$ cat src/rtl/mccomp_dbg_pkg.sv
// Shared definitions for the CPU debug register dump path:
// FSM state encoding, frame geometry and the frame packing helper.
package mccomp_dbg_pkg;

  localparam int BYTES_PER_REG = 5;
  localparam int NUM_REGS      = 32;
  localparam int FRAME_W       = 8 * BYTES_PER_REG;

  typedef enum logic [1:0] {
    IDLE,
    SELECT,
    SEND,
    FINISH
  } dump_state_t;

  // Index byte first so the host can resynchronise on any register boundary.
  function automatic logic [FRAME_W-1:0] make_frame(input logic [4:0]  idx,
                                                    input logic [31:0] data);
    return {3'b000, idx, data};
  endfunction

endpackage

$ cat src/rtl/reg_dump_shifter.sv
// 40-bit frame register emitted MSB byte first; tracks how many bytes
// have left so the scanner knows when the current register is finished.
module reg_dump_shifter
  import mccomp_dbg_pkg::*;
(
  input  logic               clk,
  input  logic               rstn,
  input  logic               clear,
  input  logic               load,
  input  logic [FRAME_W-1:0] frame_in,
  input  logic               shift,
  output logic [7:0]         byte_out,
  output logic               last_byte
);

  logic [FRAME_W-1:0] frame;
  logic [2:0]         byte_cnt;

  always_ff @(posedge clk) begin
    if (!rstn || clear) begin
      frame    <= '0;
      byte_cnt <= '0;
    end else if (load) begin
      frame    <= frame_in;
      byte_cnt <= '0;
    end else if (shift) begin
      frame    <= {frame[FRAME_W-9:0], 8'h00};
      byte_cnt <= byte_cnt + 3'd1;
    end
  end

  assign byte_out  = frame[FRAME_W-1 -: 8];
  assign last_byte = (byte_cnt == 3'(BYTES_PER_REG - 1));

endmodule

$ cat src/rtl/reg_dump_scanner.sv
// Walks the CPU debug read port from FIRST_REG to LAST_REG and streams each
// register as a 5-byte frame over a valid/ready byte interface.
module reg_dump_scanner
  import mccomp_dbg_pkg::*;
#(
  parameter int FIRST_REG     = 0,
  parameter int LAST_REG      = 31,
  parameter int SETTLE_CYCLES = 1
) (
  input  logic        clk,
  input  logic        rstn,
  input  logic        start,
  input  logic        abort,
  output logic [4:0]  Reg_Sel,
  input  logic [31:0] Reg_Data,
  output logic [7:0]  out_data,
  output logic        out_valid,
  input  logic        out_ready,
  output logic        busy,
  output logic        done
);

  localparam logic [4:0] FIRST_IDX   = 5'(FIRST_REG);
  localparam logic [4:0] LAST_IDX    = 5'((LAST_REG < NUM_REGS) ? LAST_REG : NUM_REGS - 1);
  localparam logic [3:0] SETTLE_LOAD = 4'(SETTLE_CYCLES);

  dump_state_t state, next_state;
  logic [4:0]  reg_idx;
  logic [3:0]  settle_cnt;
  logic        valid_q;
  logic        load_frame;
  logic        transfer;
  logic        kill;
  logic        last_byte;
  logic [7:0]  shifter_byte;

  assign kill     = abort && (state != IDLE);
  assign transfer = valid_q && out_ready;

  always_ff @(posedge clk) begin
    if (!rstn) state <= IDLE;
    else       state <= next_state;
  end

  always_comb begin
    next_state = state;
    load_frame = 1'b0;
    case (state)
      IDLE:   if (start) next_state = SELECT;
      SELECT: if (settle_cnt == 4'd1) begin
                next_state = SEND;
                load_frame = 1'b1;
              end
      SEND:   if (transfer && last_byte)
                next_state = (reg_idx == LAST_IDX) ? FINISH : SELECT;
      FINISH: next_state = IDLE;
      default: next_state = IDLE;
    endcase
    if (kill) begin
      next_state = IDLE;
      load_frame = 1'b0;
    end
  end

  // The first SEND cycle only presents the freshly loaded frame; valid rises
  // after it and then stays up until the fifth byte of the register is taken.
  always_ff @(posedge clk) begin
    if (!rstn || kill) begin
      reg_idx    <= '0;
      settle_cnt <= '0;
      valid_q    <= 1'b0;
    end else begin
      case (state)
        IDLE: if (start) begin
                reg_idx    <= FIRST_IDX;
                settle_cnt <= SETTLE_LOAD;
              end
        SELECT: settle_cnt <= settle_cnt - 4'd1;
        SEND: if (!valid_q) begin
                valid_q <= 1'b1;
              end else if (out_ready && last_byte) begin
                valid_q <= 1'b0;
                if (reg_idx == LAST_IDX) begin
                  reg_idx <= '0;
                end else begin
                  reg_idx    <= reg_idx + 5'd1;
                  settle_cnt <= SETTLE_LOAD;
                end
              end
        default: reg_idx <= '0;
      endcase
    end
  end

  reg_dump_shifter u_shifter (
    .clk       (clk),
    .rstn      (rstn),
    .clear     (kill),
    .load      (load_frame),
    .frame_in  (make_frame(reg_idx, Reg_Data)),
    .shift     (transfer),
    .byte_out  (shifter_byte),
    .last_byte (last_byte)
  );

  assign Reg_Sel   = reg_idx;
  assign out_data  = shifter_byte;
  assign out_valid = valid_q;
  assign busy      = (state != IDLE);
  assign done      = (state == FINISH);

endmodule

$ cat config.mk
export PLATFORM = ihp-sg13g2
export DESIGN_NAME = reg_dump_scanner
export DESIGN_NICKNAME = d
export VERILOG_FILES = /design/src/rtl/mccomp_dbg_pkg.sv /design/src/rtl/reg_dump_shifter.sv /design/src/rtl/reg_dump_scanner.sv
export SDC_FILE = /design/constraint.sdc
export NUM_CORES = 1
export LEC_CHECK = 0
export ABC_AREA = 1
export ABC_CLOCK_PERIOD_IN_PS = 1800
export BUFFER_PORTS_ARGS = -buffer_cell sg13g2_buf_4
export CAP_MARGIN = 40
export CORE_UTILIZATION = 45
export CTS_CLUSTER_SIZE = 7
export DETAILED_ROUTE_END_ITERATION = 7
export GPL_ROUTABILITY_DRIVEN = 0
export HOLD_SLACK_MARGIN = 0.12
export PLACE_DENSITY = 0.69
export SLEW_MARGIN = 20
export SYNTH_ARGS = -nofsm -noshare
export SYNTH_HDL_FRONTEND = slang
export SYNTH_SLANG_ARGS = --single-unit
$ cat constraint.sdc
create_clock -name clk -period 1.8 [get_ports clk]
set_input_delay 0.18 -clock clk [delete_from_list [all_inputs] [get_ports clk]]
set_output_delay 0.18 -clock clk [all_outputs]
set_load 0.01 [all_outputs]
# Word-level counts from Yosys, hierarchy flattened
# Cells that the tools add are included.
[op_classes]
addsub = 3
n_eq_ne = 12
n_mux = 22
bitwise_logic = 2
reduce_logical = 15
[op_table]
columns = ["operator", "n"]
rows = [
  ["two-way mux 37 bit", 2],
  ["two-way mux 5 bit", 4],
  ["two-way mux 4 bit", 4],
  ["case mux 5 bit (3 select lines)", 1],
  ["!= test 2 bit (second input constant)", 6],
  ["case mux 4 bit (3 select lines)", 1],
  ["two-way mux 2 bit", 4],
  ["case mux 2 bit (4 select lines)", 1],
  ["adder 5 x 1 -> 5 bit (second input constant)", 1],
  ["equality test 5 bit (second input constant)", 1],
  ["two-way mux 1 bit", 5],
  ["AND reduction 5 bit", 1],
  ["equality test 2 bit (second input constant)", 2],
  ["equality test 4 x 1 -> 1 bit (second input constant)", 1],
  ["logical AND 1 bit", 4],
  ["AND reduction 4 bit", 1],
  ["nonzero test 2 bit", 2],
  ["OR reduction 2 bit", 2],
  ["subtractor 4 x 1 -> 4 bit (second input constant)", 1],
  ["adder 3 x 1 -> 3 bit (second input constant)", 1],
  ["equality test 3 bit (second input constant)", 1],
  ["AND reduction 3 bit", 1],
  ["nonzero test 3 bit", 1],
  ["equality test 2 x 1 -> 1 bit (second input constant)", 1],
  ["4 further kinds", 5],
]
[word_totals]
ff_bits = 55
output_inout_bits = 16

# Depth between registers and ports, before layout
# Gate-level depths: netlist of run 1.
[logic_depth]
depth_word = 5
depth_mapped = 9
depth_no_buf = 8

# Hierarchy
# Synthesis of run 1 repeated with hierarchy kept, for this count alone.
[hier_totals]
cells_unflattened = 395
area_unflattened_um2 = 5555.4
[modules_own_cells]
columns = ["mod", "instances", "cells_per_inst", "area_per_inst_um2", "seq_area_each_um2"]
rows = [
  ["reg_dump_shifter", 1, 299, 4261.7, 2106.5],
  ["reg_dump_scanner", 1, 96, 1293.7, 587.9],
]

# Worst setup path after synthesis of run 1
# Ideal clock, no wire load.
[synth_timing]
kind = "register to register"
startpoint = "register state[1]"
endpoint = "register settle_cnt[1]"
setup_ps = 120
t_arrival_ps = 824
required_time_ps = 1680
slack_ps = 856
stages_incl_launch_ff = 9
synth_period_minus_slack_ps = 944
cell_sequence = "dfrbpq_1 > inv_1 > nand2_1 > nor2_1 > inv_1 > nor2b_1 > nand2_1 > nand2_1 > nor2b_1"
[synth_via]
elab_chain_len = 3
[synth_lines]
columns = ["element", "line", "text"]
rows = [
  ["start: declaration", "reg_dump_scanner.sv:27", "dump_state_t state, next_state;"],
  ["start signal: assignment", "reg_dump_scanner.sv:42", "else state <= next_state;"],
  ["nonzero test 2 bit", "--", ""],
  ["net busy", "reg_dump_scanner.sv:19", "output logic busy,"],
  ["logical AND 1 bit", "reg_dump_scanner.sv:37", "assign kill = abort && (state != IDLE);"],
  ["logical OR 1 bit", "reg_dump_scanner.sv:68", "if (!rstn || kill) begin"],
  ["end signal: assignment", "reg_dump_scanner.sv:78", "SELECT: settle_cnt <= settle_cnt - 4'd1;"],
  ["end: declaration", "reg_dump_scanner.sv:29", "logic [3:0] settle_cnt;"],
]
# The timed path passes the listed nets, and every way through them passes these cells.
# A chain may end at the register's enable or synchronous reset.

# Final worst setup path of run 1
[layout_timing]
startpoint = "register state[1]"
endpoint = "register u_shifter.frame[15]"
[layout_via]
elab_chain_len = 4
[layout_lines]
columns = ["element", "line", "text"]
rows = [
  ["equality test 2 x 1 -> 1 bit / nonzero test 2 bit (equally long branches)", "reg_dump_scanner.sv:48, reg_dump_scanner.sv:37", ""],
  ["two-way mux 1 bit / logical AND 1 bit (equally long branches)", "reg_dump_scanner.sv:48, reg_dump_scanner.sv:37", ""],
  ["two-way mux 1 bit", "reg_dump_scanner.sv:59", "if (kill) begin"],
  ["two-way mux 37 bit / nonzero test 2 bit (equally long branches)", "--", ""],
  ["end signal: assignment", "reg_dump_shifter.sv:24", "frame <= frame_in;"],
  ["end signal: assignment", "reg_dump_shifter.sv:27", "frame <= {frame[FRAME_W-9:0], 8'h00};"],
  ["end: declaration", "reg_dump_shifter.sv:16", "logic [FRAME_W-1:0] frame;"],
]
# Parallel ways exist; a longest one is shown, timed or not.

==> results of run 1 <==
==> logic make-up (layout without fill, tap and decap cells) <==
family | count (synthesis) | in the layout
simple gates | 207 | 207
compound gates | 61 | 61
flops | 55 | 55
buf+inv | 43 | 122
other cells | 1 | 55
xor+xnor | 1 | 1
==> worst max path at each step <==
| stage | end | slack [ns] | cells past startpoint |
|---|---|---|---|
| final | u_shifter.frame[15]$_SDFFE_PP0P_ | 0.49 | 8 |
| after global routing | u_shifter.frame[10]$_SDFFE_PP0P_ | 0.33 | 9 |
| after CTS | u_shifter.frame[17]$_SDFFE_PP0P_ | 0.46 | 9 |
| after detailed placement | u_shifter.frame[2]$_SDFFE_PP0P_ | 0.48 | 9 |
| after global placement | u_shifter.frame[1]$_SDFFE_PP0P_ | 0.55 | 9 |
| after floorplan | settle_cnt[1]$_SDFFE_PP0P_ | 0.86 | 8 |
==> through the flow <==
stage	hold WS (ns)	instances
finish	0.1391	501
global route	0.1254	501
CTS	0.1207	500
detailed placement	0.2917	474
global placement	0.2863	474
floorplan	0.2751	422
==> timing repair <==
item                                   in CTS  in global routing
hold buffers                               16                  1
resized for setup                           0                  0
endpoints found under the hold margin      16                  1
setup buffers                               0                  0
==> worst min-delay path, stage by stage <==
cell,delay [ns]
sg13g2_buf_4,0.06
sg13g2_nor2_1,0.06
sg13g2_nor3_1,0.04
==> layout make-up <==
| cell class | count | area [um2] | area share |
|---|---|---|---|
| sequential | 55 | 2694 | 0.3933 |
| multi-input combinational | 269 | 2297 | 0.3353 |
| clock buffer | 9 | 130.6 | 0.01907 |
| timing repair buffer | 95 | 1221 | 0.1782 |
| clock inverter | 1 | 5.443 | 0.0007945 |
| inverter | 17 | 103.4 | 0.01510 |
| tie | 55 | 399.2 | 0.05826 |
==> state kept, by name, summed over array words and instances (netlist names) <==
signal and count:
Reg_Sel 5, out_valid 1, settle_cnt 4, state 2, u_shifter.byte_cnt 3, u_shifter.frame 40
==> report_power, final <==
group | switching (mW) | internal (mW)
combinational | 0.315 | 0.229
sequential | 0.0417 | 1.79
clock | 0.252 | 0.186
total | 0.608 | 2.20
==> synthesized netlist by cell type (all sizes together) <==
library cell,instances,share of area
nor3,34,0.059
dfrbpq,55,0.50
inv,17,0.019
xnor2,1,0.0027
buf,26,0.049
a21oi,50,0.085
and3,1,0.0024
o21ai,8,0.014
nand2,65,0.091
a21o,3,0.0071
nand4,1,0.0020
nor2b,51,0.086
and2,1,0.0017
nand3,9,0.015
nor2,44,0.060
nand3b,1,0.0024
tiehi,1,0.0014
==> per-layer routing <==
layer / wire (um) / vias to the layer above
Metal4: 184 / 0
Metal3: 4233 / 30
Metal1: - / 1447
Metal2: 5293 / 1045
Metal5: 0 / -
==> out/results.md, run 1 <==
### Outcome
- complete, no violations — outcome

### Critical path
- flop to flop — type of the worst setup path
- 0.21 ns — CP max stage delay
- 1.90 ns — endpoint required time on the critical path
- inv_1 > nand2_1 > nand2_1 > nand2_1 > buf_1 > buf_1 > buf_1 > nor3_1 — sequence of cells on the critical path
- 8 — critical path peak fanout
- state[1]$_SDFFE_PP0P_ — worst setup path startpoint
- 1.41 ns — arrival time of the worst setup path
- 8 — Reg2Reg Depth
- 0.49 ns — Register-to-Register Setup Slack
- 4 — WP buf/inv
- flop — Setup crit start kind
- u_shifter.frame[15]$_SDFFE_PP0P_ — destination of the worst register-to-register timing path
- state[1]$_SDFFE_PP0P_ — source of the worst register-to-register timing path
- buffers and inverters — Largest delay share family, worst path
- flop — endpoint kind of the worst setup timing path
- sg13g2_dfrbpq_1 — Max stage delay cell, worst path

### Clock network
- done — clock tree from TritonCTS
- 0.24 ns — clock latency on the worst-skew pair
- 9 — number of clock buffers inserted by TritonCTS
- 3 — Max H-tree Level
- 55 — Clock Sinks
- sg13g2_buf_4 — clock root buffer
- 2 — maximum buffer depth of the clock tree
- 0.05 ns — clock-pin slew of the registers on the worst-case setup and hold paths

### Yosys
- 0.002706 — area share of xor/xnor cells in the synthesized design
- 1 — Yosys Warn Count
- 0.3204 — basic-gate share of the synthesized area counting and, or, nand and nor cells
- 14.57 um2 — average instance area after synthesis
- 25 — Cell variety after synth
- 0.5024 — part of the Yosys area used for sequential elements
- 55 — Seq cells post-synth
- 0.1052 — synthesized-area fraction occupied by ao, oa, aoi and oai cells
- 5363 um2 — synthesized area
- simple AND/OR/NAND/NOR gates — largest family of logic cells by synthesized area
- 368 — Post-Syn Instances
- 0 — share of synthesized area spent on multiplexers

### Drt
- 19.38 um — Routed wire per std cell
- 9710 um — Post-Route WL
- 0 — post-detailed-route DRC marker count
- 0 — antenna-violating nets left
- 5.034 — vias per cell
- 4 — number of iterations in the first detailed-routing pass
- 94 — Initial DRC Count
- 2,522 — total via count after detailed routing

### Placement
- 7772 um — detailed placement HPWL
- 0.4831 ns — Setup WS pre-CTS
- 6437 um2 — cell area after placement
- 52 — Port Buf Inserts

### Floorplanning
- 144.2 um — width of the die
- 0 — number of well taps
- 0.4671 — starting density of the core
- 53 — number of ports placed on the die boundary
- 20,790 um2 — Total Die Area
- 28 — Placement Rows
- 144.2 um — Die Y-Extent
- 11,480 um2 — Placeable Area

### GRT
- 0 — global route overflow
- 9 — largest net degree at the start of global routing
- 0.06596 — global-route usage over all layers
- 0.1025 — Metal3 layer usage reported by global route
- 15,690 um — wire length of the first global-routing pass
- Metal2 — layer with the highest usage
- 0.1696 — global-route Metal2 utilization
- 0 — number of antenna violations at the first check in global routing
- 0 — Metal4 Usage GRT
- 2,581 — number of global-route vias before repair

### Hold path
- u_shifter.frame[16]$_SDFFE_PP0P_ — Hold Path Sink
- Reg_Data[16] — startpoint of the lowest-slack hold path
- input port to flop — Hold Crit Class
- 3 — hold path depth

### STA
- 1.309 ns — minimum clock period
- 0 — number of max-slew violations in the final report
- false — RSZ-0062 raised after global routing
- 0 — total of endpoints with negative setup slack in the final report
- 0 — number of failing hold endpoints at the final stage
- 0.006821 ns — Clock Skews
- 0.7273 — final cycle utilization of the critical path
- 0.4908 ns — Final Worst Setup Slack
- 0 — pins over their fanout limit
- 0.2410 ns — measured slew at the worst slew-check pin
- 763.8 MHz — Peak Freq
- 0 ns — setup_tns
- 0.9039 — relative slew slack

### Finish
- 0 — number of inserted diodes
- 6851 um2 — design area
- 61 x sg13g2_buf_4, 60 x sg13g2_nand2_1, 55 x sg13g2_dfrbpq_1, 55 x sg13g2_tiehi, 51 x sg13g2_nor2b_1 — leading cell types in the layout, fill and taps excluded
- 539 — post-layout net count
- 27.74% — Area Growth Syn to Fin
- sg13g2_buf_4 — most common cell after layout, fill and taps aside
- 0.1437 — ratio of cells with drive above 1 in the final layout
- 0.5967 — utilization of the core after routing
- 661 — count of fill cells added during filler insertion

### Power
- 410.2 nW/um2 — Cell Pwr Density
- 2.811 mW — Total Power Consumption
- 5.250 mV — worst vdd rail ir drop
- 318.1 nW — leakage power figure

### Flow run
- 0 — max-cap violations

Note: power is estimated with default switching activity, not from simulation.
==> run 2, diff against run 1 <==
--- a/config.mk
+++ b/config.mk
@@ -6,7 +6,7 @@
 export NUM_CORES = 1
 export LEC_CHECK = 0
 export ABC_AREA = 1
-export ABC_CLOCK_PERIOD_IN_PS = 1800
+export ABC_CLOCK_PERIOD_IN_PS = 1130
 export BUFFER_PORTS_ARGS = -buffer_cell sg13g2_buf_4
 export CAP_MARGIN = 40
 export CORE_UTILIZATION = 45
@@ -14,7 +14,7 @@
 export DETAILED_ROUTE_END_ITERATION = 7
 export GPL_ROUTABILITY_DRIVEN = 0
 export HOLD_SLACK_MARGIN = 0.12
-export PLACE_DENSITY = 0.69
+export PLACE_DENSITY = 0.72
 export SLEW_MARGIN = 20
 export SYNTH_ARGS = -nofsm -noshare
 export SYNTH_HDL_FRONTEND = slang
==> constraint.sdc (replaced) <==
create_clock -name clk -period 1.13 [get_ports clk]
set_input_delay 0.113 -clock clk [delete_from_list [all_inputs] [get_ports clk]]
set_output_delay 0.113 -clock clk [all_outputs]
set_load 0.01 [all_outputs]
==> run 2 against run 1 <==
Compared with the run above:
- via count increased by 8.3%
- critical path depth down 1
- cell area rose by 8.0%
- register-to-register slack got worse by 0.44 ns
- utilization rose by 4.8 points
- critical endpoint is now Reg_Sel[4]$_SDFFE_PP0P_
==> out/results.md, run 2 (same netlist as run 1, synthesis figures left out) <==
### Outcome
- complete, no violations — outcome

### Drt
- 4 — number of iterations in the first detailed-routing pass
- 2,731 — total via count after detailed routing
- 10,420 um — Post-Route WL
- 19.51 um — Routed wire per std cell
- 0 — antenna-violating nets left
- 5.114 — vias per cell
- 0 — post-detailed-route DRC marker count
- 158 — Initial DRC Count

### Critical path
- 1.24 ns — endpoint required time on the critical path
- flop — Setup crit start kind
- 0.05 ns — Register-to-Register Setup Slack
- sg13g2_inv_1 — most prevalent standard cell on the critical path
- state[1]$_SDFFE_PP0P_ — worst setup path startpoint
- 5 — critical path peak fanout
- 0.23 ns — CP max stage delay
- flop — endpoint kind of the worst setup timing path
- 1.18 ns — arrival time of the worst setup path
- inv_1 > nand2_2 > buf_1 > inv_1 > nor3_1 > nand2_1 > a21oi_1 — sequence of cells on the critical path
- flop to flop — type of the worst setup path
- state[1]$_SDFFE_PP0P_ — source of the worst register-to-register timing path
- sg13g2_dfrbpq_1 — Max stage delay cell, worst path

### GRT
- 0.1022 — Metal3 layer usage reported by global route
- 0.1873 — global-route Metal2 utilization
- 16,910 um — wire length of the first global-routing pass
- 2,838 — number of global-route vias before repair
- 0 — global route overflow
- Metal2 — layer with the highest usage
- 9 — largest net degree at the start of global routing
- 0 — Metal4 Usage GRT
- 0 — number of antenna violations at the first check in global routing
- 0.06970 — global-route usage over all layers

### STA
- 0 — number of max-slew violations in the final report
- 0 — number of failing hold endpoints at the final stage
- 0 — pins over their fanout limit
- true — RSZ-0062 raised after global routing
- 0.2042 ns — measured slew at the worst slew-check pin
- 0.1385 ns — hold_ws
- 926.8 MHz — Peak Freq
- 1.079 ns — minimum clock period
- 0 — total of endpoints with negative setup slack in the final report
- 0.006508 ns — Clock Skews
- 0.9186 — relative slew slack
- 0.9549 — final cycle utilization of the critical path

### Floorplanning
- 28 — Placement Rows
- 144.2 um — Die Y-Extent
- 0.4671 — starting density of the core
- 144.2 um — width of the die
- 11,480 um2 — Placeable Area
- 0 — number of well taps
- 53 — number of ports placed on the die boundary
- 20,790 um2 — Total Die Area

### Clock network
- 2 — maximum buffer depth of the clock tree
- sg13g2_buf_4 — clock root buffer
- 55 — Clock Sinks
- 3 — Max H-tree Level
- 0.05 ns — clock-pin slew of the registers on the worst-case setup and hold paths
- 0.23 ns — clock latency on the worst-skew pair
- done — clock tree from TritonCTS
- 9 — number of clock buffers inserted by TritonCTS

### Finish
- 37.99% — Area Growth Syn to Fin
- 66 x sg13g2_buf_4, 57 x sg13g2_nand2_1, 55 x sg13g2_tiehi, 54 x sg13g2_dfrbpq_1 — leading cell types in the layout, fill and taps excluded
- sg13g2_buf_4 — most common cell after layout, fill and taps aside
- 0 — number of inserted diodes
- 572 — post-layout net count
- 7401 um2 — design area
- 40 — max reg flops
- u_shifter.frame — register with the most flip-flops
- 592 — count of fill cells added during filler insertion
- 0.1966 — ratio of cells with drive above 1 in the final layout

### Power
- 300.6 nW — leakage power figure
- 5.312 mV — worst vdd rail ir drop
- 629.2 nW/um2 — Cell Pwr Density

### Flow run
- 0 — max-cap violations

### Hold path
- abort — startpoint of the lowest-slack hold path
- input port to flop — Hold Crit Class

### Placement
- 6548 um2 — cell area after placement
- 52 — Port Buf Inserts
- 7762 um — detailed placement HPWL

-- run 2: cell types whose count changed in the layout (fill, tap and decap cells not counted), sizes merged --
cell	delta
buf	+17
dlygate4sd3	+16
-- run 2: per-layer routing --
layer,share of wire,wire length (um)
Metal2,0.57,5989
Metal3,0.41,4323
Metal4,0.010,106
Metal5,0,0
-- run 2: worst max-delay path: cells and delay by family, from the launching register on --
kind / cells / cell delay, ns
buffers and inverters: 3 / 0.29
AO/OA/AOI/OAI: 1 / 0.08
flip-flops: 1 / 0.23
AND/OR/NAND/NOR: 3 / 0.34
-- run 2: layout make-up --
class	count	area, um2	share of cell area
Tie cell	55	399.2	0.05393
Multi-Input combinational cell	269	2333	0.3153
Sequential cell	55	2696	0.3643
Timing Repair Buffer	128	1731	0.2339
Clock buffer	9	130.6	0.01765
Clock inverter	1	5.443	0.0007355
Inverter	17	105.2	0.01422
-- run 2: path summary, 6_finish.rpt --
kind / end / cells after the start
max: Reg_Sel[4]$_SDFFE_PP0P_ / 7
min: out_valid$_SDFFE_PP0P_ / 4
max reg2reg: Reg_Sel[4]$_SDFFE_PP0P_ / 7
min reg2reg: u_shifter.frame[2]$_SDFFE_PP0P_ / 2
-- run 2: repair_timing --
action,4_1_cts,5_1_grt
gates resized for setup,1,29
endpoints found under the setup margin,1,48
hold endpoints to repair,33,0
setup buffers,0,9
hold buffers,33,0
pin swaps,0,4
-- run 2: metrics by stage --
| stage | util | setup TNS [ns] | setup slack, ns | total power [mW] | instances |
|---|---|---|---|---|---|
| final | 0.6446 | 0 | 0.05100 | 4.656 | 534 |
| after global routing | 0.6446 | -0.1343 | -0.03684 | 4.875 | 534 |
| after CTS | 0.6293 | 0 | 0.002402 | 4.584 | 525 |
| after detailed placement | 0.5703 | 0 | 0.01482 | 3.818 | 482 |
| after global placement | 0.5703 | 0 | 0.06953 | 3.803 | 482 |
| after floorplan | - | 0 | 0.1858 | 3.518 | 422 |
-- run 2: where the power goes --
part / switching (mW) / internal, mW / total (mW)
clock: 0.403 / 0.297 / 0.700
combinational: 0.543 / 0.494 / 1.04
sequential: 0.0720 / 2.85 / 2.92
